## src/rtl/serial_adder_pkg.sv

```systemverilog
// ============================================================
// Package : serial_adder_pkg
// Shared state encoding and sizing helper for serial_adder.
// Rev     : 1.0
// ============================================================
`default_nettype none

package serial_adder_pkg;

  typedef enum logic [1:0] {
    IDLE = 2'd0,
    RUN  = 2'd1,
    DONE = 2'd2
  } state_t;

  // One extra bit so the counter can represent the full step count N.
  function automatic int count_width(input int width, input int digit);
    return $clog2(width / digit) + 1;
  endfunction

endpackage

`default_nettype wire

```

## src/rtl/serial_adder_if.sv

```systemverilog
// ============================================================
// Interface : serial_adder_if
// Operand/result bundle with start/busy/done handshake.
// Rev       : 1.0
// ============================================================
`default_nettype none

interface serial_adder_if #(
  parameter int WIDTH = 8
);
  logic             start;
  logic [WIDTH-1:0] a;
  logic [WIDTH-1:0] b;
  logic             cin;
  logic             sub;
  logic             busy;
  logic             done;
  logic [WIDTH-1:0] sum;
  logic             cout;
  logic             ovf;

  modport master (
    output start, a, b, cin, sub,
    input  busy, done, sum, cout, ovf
  );

  modport slave (
    input  start, a, b, cin, sub,
    output busy, done, sum, cout, ovf
  );
endinterface

`default_nettype wire

```

## src/rtl/serial_adder_digit.sv

```systemverilog
// ============================================================
// Module : serial_adder_digit
// Combinational DIGIT-bit ripple of full-adder cells.
// Rev    : 1.0
// ============================================================
`default_nettype none

module serial_adder_digit #(
  parameter int DIGIT = 1
) (
  input  logic [DIGIT-1:0] a,
  input  logic [DIGIT-1:0] b,
  input  logic             cin,
  output logic [DIGIT-1:0] sum,
  output logic             cout,
  output logic             c_top
);

  // c_top is the carry entering the most significant bit of this digit.
  always_comb begin
    logic carry;
    carry = cin;
    c_top = cin;
    sum   = '0;
    for (int i = 0; i < DIGIT; i++) begin
      c_top  = carry;
      sum[i] = a[i] ^ b[i] ^ carry;
      carry  = (a[i] & b[i]) | (a[i] & carry) | (b[i] & carry);
    end
    cout = carry;
  end

endmodule

`default_nettype wire

```

## src/rtl/serial_adder.sv

```systemverilog
// ============================================================
// Module : serial_adder
// Digit-serial adder/subtractor, DIGIT bits per clock.
// Rev    : 1.0
// ============================================================
`default_nettype none

module serial_adder
  import serial_adder_pkg::*;
#(
  parameter int WIDTH = 8,
  parameter int DIGIT = 1
) (
  input  logic          clk,
  input  logic          rst,
  serial_adder_if.slave bus
);

  localparam int                 C_STEPS = WIDTH / DIGIT;
  localparam int                 C_CNT_W = count_width(WIDTH, DIGIT);
  localparam logic [C_CNT_W-1:0] C_LAST  = C_CNT_W'(C_STEPS - 1);

  if ((DIGIT < 1) || (WIDTH < 2) || ((WIDTH % DIGIT) != 0)) begin : g_bad_params
    $error("serial_adder: DIGIT must divide WIDTH and WIDTH must be >= 2");
  end

  state_t             state_q, state_d;
  logic [C_CNT_W-1:0] cnt_q, cnt_d;
  logic [WIDTH-1:0]   a_q, a_d;
  logic [WIDTH-1:0]   b_q, b_d;
  logic               carry_q, carry_d;
  logic [WIDTH-1:0]   sum_q, sum_d;
  logic               cout_q, cout_d;
  logic               ovf_q, ovf_d;
  logic               busy_q, busy_d;
  logic               done_q, done_d;

  logic [DIGIT-1:0]   w_dig_sum;
  logic               w_dig_cout;
  logic               w_dig_ctop;
  logic [WIDTH-1:0]   w_sum_shift;

  serial_adder_digit #(
    .DIGIT (DIGIT)
  ) u_digit (
    .a     (a_q[DIGIT-1:0]),
    .b     (b_q[DIGIT-1:0]),
    .cin   (carry_q),
    .sum   (w_dig_sum),
    .cout  (w_dig_cout),
    .c_top (w_dig_ctop)
  );

  // Result digits enter at the MSB so after N steps the LSB digit lands at bit 0.
  if (DIGIT == WIDTH) begin : g_sum_single
    assign w_sum_shift = w_dig_sum;
  end else begin : g_sum_multi
    assign w_sum_shift = {w_dig_sum, sum_q[WIDTH-1:DIGIT]};
  end

  always_comb begin
    state_d = state_q;
    cnt_d   = cnt_q;
    a_d     = a_q;
    b_d     = b_q;
    carry_d = carry_q;
    sum_d   = sum_q;
    cout_d  = cout_q;
    ovf_d   = ovf_q;
    case (state_q)
      IDLE, DONE: begin
        if (bus.start) begin
          a_d     = bus.a;
          b_d     = bus.sub ? ~bus.b : bus.b;
          carry_d = bus.sub | bus.cin;
          cnt_d   = '0;
          state_d = RUN;
        end else begin
          state_d = IDLE;
        end
      end
      RUN: begin
        a_d     = a_q >> DIGIT;
        b_d     = b_q >> DIGIT;
        carry_d = w_dig_cout;
        sum_d   = w_sum_shift;
        cnt_d   = cnt_q + C_CNT_W'(1);
        if (cnt_q == C_LAST) begin
          cout_d  = w_dig_cout;
          ovf_d   = w_dig_cout ^ w_dig_ctop;
          state_d = DONE;
        end
      end
      default: state_d = IDLE;
    endcase
    busy_d = (state_d == RUN);
    done_d = (state_d == DONE);
  end

  always_ff @(posedge clk) begin
    if (rst) begin
      state_q <= IDLE;
      cnt_q   <= '0;
      a_q     <= '0;
      b_q     <= '0;
      carry_q <= 1'b0;
      sum_q   <= '0;
      cout_q  <= 1'b0;
      ovf_q   <= 1'b0;
      busy_q  <= 1'b0;
      done_q  <= 1'b0;
    end else begin
      state_q <= state_d;
      cnt_q   <= cnt_d;
      a_q     <= a_d;
      b_q     <= b_d;
      carry_q <= carry_d;
      sum_q   <= sum_d;
      cout_q  <= cout_d;
      ovf_q   <= ovf_d;
      busy_q  <= busy_d;
      done_q  <= done_d;
    end
  end

  assign bus.busy = busy_q;
  assign bus.done = done_q;
  assign bus.sum  = sum_q;
  assign bus.cout = cout_q;
  assign bus.ovf  = ovf_q;

endmodule

`default_nettype wire

```

## src/flat_wrapper.sv

```systemverilog
// flat-port wrapper written by rule: the top's interface ports become plain ports
module serial_adder_flat import serial_adder_pkg::*;
#(
  parameter int WIDTH = 8,
  parameter int DIGIT = 1
)
  (clk, rst, bus_start, bus_a, bus_b, bus_cin, bus_sub, bus_busy, bus_done, bus_sum, bus_cout, bus_ovf);
  serial_adder_if #(.WIDTH(WIDTH)) bus_i ();
  input  logic clk;
  input  logic rst;
  input wire logic [$bits(bus_i.start)-1:0] bus_start;
  input wire logic [$bits(bus_i.a)-1:0] bus_a;
  input wire logic [$bits(bus_i.b)-1:0] bus_b;
  input wire logic [$bits(bus_i.cin)-1:0] bus_cin;
  input wire logic [$bits(bus_i.sub)-1:0] bus_sub;
  output wire logic [$bits(bus_i.busy)-1:0] bus_busy;
  output wire logic [$bits(bus_i.done)-1:0] bus_done;
  output wire logic [$bits(bus_i.sum)-1:0] bus_sum;
  output wire logic [$bits(bus_i.cout)-1:0] bus_cout;
  output wire logic [$bits(bus_i.ovf)-1:0] bus_ovf;
  assign bus_i.start = bus_start;
  assign bus_i.a = bus_a;
  assign bus_i.b = bus_b;
  assign bus_i.cin = bus_cin;
  assign bus_i.sub = bus_sub;
  assign bus_busy = bus_i.busy;
  assign bus_done = bus_i.done;
  assign bus_sum = bus_i.sum;
  assign bus_cout = bus_i.cout;
  assign bus_ovf = bus_i.ovf;
  serial_adder #(.WIDTH(WIDTH), .DIGIT(DIGIT)) u_core (.clk(clk), .rst(rst), .bus(bus_i));
endmodule
```

## config.mk

```make
export PLATFORM = ihp-sg13g2
export DESIGN_NAME = serial_adder_flat
export DESIGN_NICKNAME = d
export VERILOG_FILES = /design/src/rtl/serial_adder_pkg.sv /design/src/rtl/serial_adder_if.sv /design/src/rtl/serial_adder_digit.sv /design/src/rtl/serial_adder.sv /design/src/flat_wrapper.sv
export SDC_FILE = /design/constraint.sdc
export NUM_CORES = 1
export LEC_CHECK = 0
export BUFFER_PORTS_ARGS = -buffer_cell sg13g2_buf_2
export CORE_ASPECT_RATIO = 1.25
export CORE_MARGIN = 20
export CORE_UTILIZATION = 41
export DETAILED_ROUTE_END_ITERATION = 8
export HOLD_SLACK_MARGIN = 0.12
export MAX_ROUTING_LAYER = Metal4
export REMOVE_ABC_BUFFERS = 1
export SLEW_MARGIN = 15
export SYNTH_ARGS = -nofsm -noshare
export SYNTH_HDL_FRONTEND = slang
export SYNTH_HIERARCHICAL = 1
export SYNTH_SLANG_ARGS = --single-unit
```

## constraint.sdc

```tcl
create_clock -name clk -period 1.3 [get_ports clk]
set_input_delay 0.26 -clock clk [delete_from_list [all_inputs] [get_ports clk]]
set_output_delay 0.26 -clock clk [all_outputs]
set_load 0.01 [all_outputs]
```

==> results.tsv, run 1 <==
metric	value	unit
run status	complete, no violations	
Clock Sinks	33	
CTS Buf Count	9	
sequential share of the synthesized area	54.0	%
initial antenna violation count	0	
CP Capture Type	flip-flop	
die area	15800	sq um
DRT Pass-1 Iters	4	
setup violators final	0	
Cell Pwr Density	586	nW/um^2
initial DRC count	79	
Port Buf Inserts	32	
Root Buffer	buf_4	
CTS tree	done	
Register-to-Register Setup Slack	210	ps
Tap Cells	0	
CP startpoint kind	flip-flop	
num rows	24	
Routability Congestion	0.633	
Least-Margin Pin Slew	296	ps
Synth cell types	23	
Synthesis Warnings	5	
final worst path period need	1090	ps
clk_skew	3.35	ps
global-route wire length before repair	8650	um
DR top layer	Metal4	
Vias/cell	5.28	
H-tree depth	3	
class of the worst hold path	in -> reg	
mapped cell area	2990	sq um
core area	6880	sq um
largest area contributor in the netlist	dfrbpq_1	
Metal3 wire len	2460	um
GRT Overall Usage	7.02	%
setup TNS	0	ps
Synth Register Bits	33	
Metal2 WL	2770	um
Resize count post-CTS	0	
Area growth syn-to-layout	22.5	%
die height	136	um
Final Max Slew Viols	0	
WL final	5280	um
CP Class	reg -> reg	
Die Wd	116	um
Data required, critical path	1380	ps
via count	1361	
Detailed Place HPWL	4050	um
RSZ-0062 raised after global routing	false	
Mapped Cells	172	
total power	2150	uW
Synth Flop Type	dfrbpq_1	
vias in the first global route	1423	
average wire per standard cell	20.4	um
area share of the largest cell type after synthesis	54.0	%
Lkg Pwr	0.211	uW
ANT cells	0	
Clock Pin Slew Worst Setup and Hold Paths	40	ps
initial core utilization	43.5	%
GRT overflow	0	
Max Clk Rate	921	MHz
max-fanout violation count	0	
Peak VDD IR	5.92	mV
number of remaining DRC errors	0	
NumNets Final	274	
Metal4 wire len	40	um
Longest Clk Path Bufs	2	
final worst-path cycle share	83.5	%
Antenna Nets Post-Route	0	
postcts setup bufs	0	
Fin. Hold Viols	0	
share of post-route cells with drive strength above 1	17.1	%
relative slew slack	88.2	%
critical path arrival	1170	ps
largest cells by area after synthesis	dfrbpq_1 54%, a21oi_1 9.1%, nand3_1 6.1%, a22oi_1 5.4%, nand2_1 4.6%	
largest net degree at the start of global routing	9	
max-cap viol count	0	
CP max FO	8	
hold-fix buffers at CTS	0	
IO Count	33	
Clock Latency Late Sink	220	ps
Syn Area/Cell	17.4	sq um
stage by stage:
stage | instances | instance area [sq um] | worst slack [ps] | hold WS (ps) | utilization, %
finish | 258 | 3670 | 214 | 206 | 53.3
CTS | 258 | 3670 | 186 | 196 | 53.3
global placement | 242 | 3500 | 310 | 290 | 50.8
detailed placement | 242 | 3500 | 213 | 294 | 50.8
floorplan | 188 | 3040 | 114 | 272 | -
global route | 258 | 3670 | 127 | 191 | 53.3
routing by layer:
layer,GRT usage (%),up-vias
Metal5,-,-
Metal4,0,0
Metal3,8.08,6
Metal2,12.6,593
Metal1,-,762
state kept, by name, indices dropped and copies added, names as in the netlist:
signal           flops
u_core/a_q           8
u_core/b_q           8
u_core/bus.busy      1
u_core/bus.cout      1
u_core/bus.ovf       1
u_core/bus.sum       8
u_core/carry_q       1
u_core/cnt_q         4
u_core/state_q       1
logic make-up after synthesis:
logic type	Yosys count	share of synthesized area [%]
xor+xnor	11	5.34
compound gates	49	15.8
simple gates	59	17.2
mux	2	1.21
flops	33	54.0
buf+inv	17	6.25
other cells	1	0.243
report_power, final:
group	switching (uW)	total (uW)	internal (uW)
Sequential	19.9	1450	1430
Clock	248	518	269
Combinational	107	182	75.0
Yosys cell counts (3+ instances only):
cell      count
o21ai_1       4
dfrbpq_1     33
xor2_1        8
a22oi_1      15
nand3_1      20
nand2_1      19
nand2b_1      4
nor2_1        4
nor2b_1       6
buf_2        10
xnor2_1       3
a21oi_1      30
worst max-delay path, cell delays in order, from the launching register on:
cell	delay [ps]
dfrbpq_1	220
nor2b_1	300
buf_1	240
a22oi_1	100
a21oi_1	90
cells in the final DEF (no fill, tap or decap), types with 6 or more instances in the layout:
| master | count |
|---|---|
| buf_4 | 9 |
| inv_1 | 8 |
| nand2_1 | 19 |
| nand3_1 | 20 |
| a22oi_1 | 15 |
| buf_2 | 34 |
| a21oi_1 | 30 |
| buf_1 | 20 |
| dfrbpq_1 | 33 |
| tiehi | 33 |
| xor2_1 | 8 |
| nor2b_1 | 6 |
path summary, 6_finish.rpt:
| path | start | to | depth (start not counted) |
|---|---|---|---|
| worst max-delay path | u_core/bus.busy | u_core/a_q[6] | 4 |
| worst min-delay path | rst | u_core/b_q[7] | 2 |
| worst max register to register | u_core/bus.busy | u_core/a_q[6] | 4 |
| worst min register to register | u_core/bus.sum[0] | u_core/bus.sum[0] | 2 |
cell type report:
type / count / area (sq um)
inverters: 1 / 5.44
clock buffers: 9 / 131
repair buffers: 54 / 454
tie cells: 33 / 240
multi-input cells: 121 / 1180
flip-flops and latches: 33 / 1620
fillers: 425 / 3220
clock inverters: 7 / 38.1
Power figures use the tool's default switching activity.
==> run 2: changes to the inputs <==
- PLACE_DENSITY: default -> 0.65
- clock period: 1.3 -> 0.89 ns (I/O delays scaled with it)
==> run 2 against run 1 <==
  * Setup slack got worse by 160 ps
  * Total power rose by 48%
  * Sequential share of layout area decreased by 1.7 points
  * Non-clock buffer count rose by 6
  * Fmax increased by 30%
  * Critical endpoint is now u_core/carry_q
==> results.tsv, run 2 (same netlist as run 1, synthesis figures left out) <==
metric	value	unit	change
Longest Clk Path Bufs	2		unchanged
WL final	5460	um	+3.5%
setup violators final	0		unchanged
number of remaining DRC errors	0		unchanged
initial antenna violation count	0		unchanged
CP Capture Type	flip-flop		
critical path arrival	930	ps	-240 ps
relative slew slack	94.3	%	+6.1 points
ANT cells	0		unchanged
Routability Congestion	0.643		+1.6%
die area	15800	sq um	unchanged
DRT Pass-1 Iters	4		unchanged
reg-to-reg startpoint	u_core/bus.busy		
most common cell after layout, fill and taps aside	buf_2		
Area growth syn-to-layout	27.5	%	
initial core utilization	43.5	%	unchanged
Die Wd	116	um	unchanged
Vias/cell	5.31		+0.60%
NumNets Final	280		+2.2%
vias in the first global route	1452		+2.0%
GRT Overall Usage	7.30	%	+0.28 points
Tap Cells	0		unchanged
core area	6880	sq um	unchanged
Worst Slack Setup Final	54.1	ps	-160 ps
initial DRC count	63		-20%
Peak VDD IR	4.46	mV	-25%
crit path from	u_core/bus.busy		
Least-Margin Pin Slew	142	ps	-154 ps
fillers	391		-8.0%
final worst path period need	836	ps	-250 ps
Worst Hold Launch	bus_a[2]		
Clock Pin Slew Worst Setup and Hold Paths	40	ps	about the same
setup TNS	0	ps	unchanged
Antenna Nets Post-Route	0		unchanged
max-cap viol count	0		unchanged
Detailed Place HPWL	4210	um	+3.8%
CP max FO	8		unchanged
Clock Latency Late Sink	230	ps	about the same
Root Buffer	buf_4		
Clock Sinks	33		unchanged
CP startpoint kind	flip-flop		
IO Count	33		unchanged
Fin. Hold Viols	0		unchanged
most frequent cells in the layout	41 x buf_2, 33 x dfrbpq_1, 33 x tiehi, 30 x a21oi_1, 20 x nand3_1		
share of post-route cells with drive strength above 1	22.7	%	+5.7 points
clk_skew	4.05	ps	+0.701 ps
largest net degree at the start of global routing	9		unchanged
H-tree depth	3		unchanged
pre-CTS setup slack	18.1	ps	-195 ps
average wire per standard cell	20.7	um	+1.1%
run status	complete, no violations		
Final Max Slew Viols	0		unchanged
CTS Buf Count	9		unchanged
final worst-path cycle share	93.9	%	+10 points
class of the worst hold path	in -> reg		
via count	1401		+2.9%
Cell Pwr Density	836	nW/um^2	+43%
Max Clk Rate	1200	MHz	+30%
CP Class	reg -> reg		
Data required, critical path	990	ps	-390 ps
Port Buf Inserts	32		unchanged
Lkg Pwr	0.210	uW	-0.52%
die height	136	um	unchanged
max-fanout violation count	0		unchanged
GRT overflow	0		unchanged
CTS tree	done		
global-route wire length before repair	8790	um	+1.6%
num rows	24		unchanged
-- run 2: changes by cell type in the layout (fill, tap and decap cells not counted), sizes merged --
cell	previous run	this run
buf	63	68
dlygate4sd3	0	1
-- run 2: what timing repair did --
| action | in CTS | in global routing |
|---|---|---|
| setup buffers | 0 | 0 |
| gates resized for setup | 0 | 9 |
| setup endpoints to repair | 0 | 29 |
| endpoints found under the hold margin | 1 | 0 |
| hold buffers | 1 | 0 |
-- run 2: layer usage --
layer / track usage (%) / up-vias / routed length (um)
Metal5: - / - / 0
Metal4: 0 / 0 / 32
Metal3: 8.28 / 6 / 2470
Metal2: 13.2 / 620 / 2950
Metal1: - / 775 / -
-- run 2: path summary, 6_finish.rpt --
kind | endpoint | slack [ps] | cells past startpoint
worst min-delay path | u_core/a_q[2] | 170 | 3
worst max-delay path | u_core/carry_q | 50 | 4
worst min register to register | u_core/bus.sum[0] | 300 | 2
worst max register to register | u_core/carry_q | 50 | 4
-- run 2: worst max-delay path: stages, from the launching register on --
cell      delay [ps]
dfrbpq_1         230
nor2b_2          170
buf_4            140
a22oi_1           80
a21oi_1           90
-- run 2: cell type report --
type                            count  area (sq um)  share of cell area [%]
Inverter                            1          5.44                   0.143
Timing Repair Buffer               60           590                    15.5
Tie cell                           33           240                    6.28
Clock inverter                      7          38.1                   0.999
Clock buffer                        9           131                    3.42
Multi-Input combinational cell    121          1200                    31.3
Sequential cell                    33          1620                    42.4
-- run 2: through the flow --
stage               hold slack [ps]  utilization, %  total power, uW  instances  instance area, sq um
finish                          173            55.5             3190        264                  3820
floorplan                       231               -             2280        188                  3040
global route                    156            55.5             3310        264                  3820
global placement                294            52.1             2430        247                  3590
CTS                             163            54.8             3190        264                  3770
detailed placement              292            52.1             2430        247                  3590
-- run 2: where the power goes --
group | internal, uW | switching, uW | total, uW
registers | 2090 | 27.7 | 2120
logic | 146 | 163 | 309
clock network | 393 | 371 | 764
total | 2630 | 562 | 3190
==> run 3: changes to the inputs <==
- CORE_UTILIZATION: 41 -> 49
- GPL_TIMING_DRIVEN: default -> 0
- MAX_ROUTING_LAYER: Metal4 -> default
- PLACE_DENSITY: 0.65 -> 0.76
==> run 3 against run 2 <==
  * Final cell count increased by 1.9%
  * Sequential power hardly changed
  * Clock power hardly changed
  * Critical path type unchanged
  * Total power is 1.7% higher
==> results.tsv, run 3 (same netlist as run 1, synthesis figures left out) <==
metric	value	unit	change
R2R cell count	4		unchanged
Clock Pin Slew Worst Setup and Hold Paths	40	ps	about the same
Least-Margin Pin Slew	269	ps	+127 ps
Longest Clk Path Bufs	2		unchanged
initial core utilization	51.7	%	+8.2 points
NumNets Final	285		+1.8%
RSZ-0062 raised after global routing	true		
initial antenna violation count	0		unchanged
average wire per standard cell	22.0	um	+6.4%
setup TNS	0	ps	unchanged
Root Buffer	buf_4		
non-filler cells in the finished layout	269		+1.9%
relative slew slack	89.3	%	-5.1 points
GRT overflow	0		unchanged
WL final	5920	um	+8.4%
largest net degree at the start of global routing	9		unchanged
critical path arrival	960	ps	+30 ps
final worst-path cycle share	95.9	%	+2.0 points
Critical Path, Cell by Cell	nand2b_2 > buf_8 > or3_1 > mux2_1		
Worst Slack Setup Final	36.4	ps	-17.7 ps
clk_skew	4.66	ps	+0.611 ps
die area	14000	sq um	-11%
H-tree depth	3		unchanged
setup violators final	0		unchanged
Min-Delay Endpoint	u_core/a_q[0]		
DRT Pass-1 Iters	4		unchanged
num rows	22		-8.3%
Detailed Place HPWL	4230	um	+0.59%
pre-CTS setup slack	-228	ps	-247 ps
Fin. Hold Viols	0		unchanged
CTS tree	done		
CP peak stage delay	180	ps	-50 ps
final worst path period need	854	ps	+17.7 ps
Hold Crit Depth	3		unchanged
CTS Buf Count	9		unchanged
core area	5790	sq um	-16%
Cell Pwr Density	821	nW/um^2	-1.8%
fillers	295		-25%
ANT cells	0		unchanged
Register-to-Register Setup Slack	40	ps	-20 ps
CP Capture Type	flip-flop		
Area growth syn-to-layout	32.0	%	
number of remaining DRC errors	0		unchanged
via count	1449		+3.4%
share of post-route cells with drive strength above 1	24.5	%	+1.8 points
Clock Latency Late Sink	220	ps	about the same
dpl cells	242		-2.0%
GRT Overall Usage	6.12	%	-1.2 points
die height	127	um	-6.0%
run status	complete, no violations		
Peak VDD IR	5.35	mV	+20%
Final Max Slew Viols	0		unchanged
Lkg Pwr	0.134	uW	-36%
IO Count	33		unchanged
vias in the first global route	1458		+0.41%
reg-to-reg startpoint	u_core/state_q[1]		
Vias/cell	5.39		+1.5%
most common cell after layout, fill and taps aside	buf_2		
max-cap viol count	0		unchanged
Max Clk Rate	1170	MHz	-2.1%
class of the worst hold path	in -> reg		
Reg2Reg Capture Point	u_core/bus.cout		
most frequent cells in the layout	35 x buf_2, 33 x tiehi, 31 x dfrbpq_1, 27 x a21oi_1, 20 x nand3_1		
Worst path slowest cell	dfrbpq_2		
CP startpoint kind	flip-flop		
Worst Hold Launch	bus_a[0]		
Die Wd	110	um	-5.6%
CP Class	reg -> reg		
Routability Congestion	0.499		-22%
Data required, critical path	990	ps	about the same
Clock Sinks	33		unchanged
initial DRC count	54		-14%
Tap Cells	0		unchanged
Antenna Nets Post-Route	0		unchanged
Port Buf Inserts	32		unchanged
max-fanout violation count	0		unchanged
CP max FO	4		-4
global-route wire length before repair	9270	um	+5.4%
run 3: cell types whose count changed in the layout (fill, tap and decap cells not counted):
cell	delta
buf_8	+5
nor2b_1	+1
nand2_2	+3
dfrbpq_1	-2
dfrbpq_2	+2
buf_1	+6
buf_2	-6
a21oi_1	-3
nor2b_2	-1
a21oi_2	+3
nand2_1	-3
run 3: worst max-delay path by stage:
stage | startpoint | end | slack [ps] | depth (start not counted)
2_1_floorplan | u_core/bus.busy | u_core/bus.cout | -300 | 3
3_5_place_dp | u_core/state_q[1] | u_core/a_q[3] | -230 | 6
6_report | u_core/state_q[1] | u_core/bus.cout | 40 | 4
5_1_grt | u_core/cnt_q[0] | u_core/bus.ovf | -40 | 3
4_1_cts | u_core/bus.busy | u_core/cnt_q[2] | -40 | 5
3_3_place_gp | u_core/bus.busy | u_core/b_q[3] | -660 | 3
run 3: layout make-up:
cell class              instances  area [sq um]  share of cell area [%]
multi-input cells             121          1220                    30.9
clock buffers                   9           131                    3.31
inverters                       1          5.44                   0.138
flip-flops and latches         33          1620                    41.0
repair buffers                 65           697                    17.6
tie cells                      33           240                    6.06
clock inverters                 7          38.1                   0.965
run 3: routing by layer:
layer   GRT usage (%)  wire length (um)  up-vias
Metal1              -                 -      786
Metal2           16.5              3340      649
Metal3           9.10              2460       14
Metal4              0               120        0
Metal5              0                 0        -
run 3: critical path, delay by kind of cell, from the launching register on:
| kind | cells | cell delay [ps] |
|---|---|---|
| buf+inv | 1 | 110 |
| flops | 1 | 180 |
| mux | 1 | 140 |
| simple gates | 2 | 310 |
run 3: stage by stage:
step	cell area (sq um)	power [uW]	utilization (%)	hold WS, ps
global route	3950	3360	68.2	173
CTS	3830	3220	66.1	172
global placement	3330	2370	57.6	285
floorplan	3040	2280	-	231
detailed placement	3490	2400	60.3	296
finish	3950	3240	68.2	181
run 3: timing repair:
action	CTS	global route
gates resized for setup	26	18
setup endpoints to repair	32	31
hold buffers	1	0
setup buffers	11	4
hold endpoints to repair	1	0
pin swaps	8	5
run 3: power by group:
part           switching [uW]  total, uW  internal (uW)
registers                29.6       2120           2090
logic                     182        357            175
clock network             373        767            394
total                     584       3240           2660
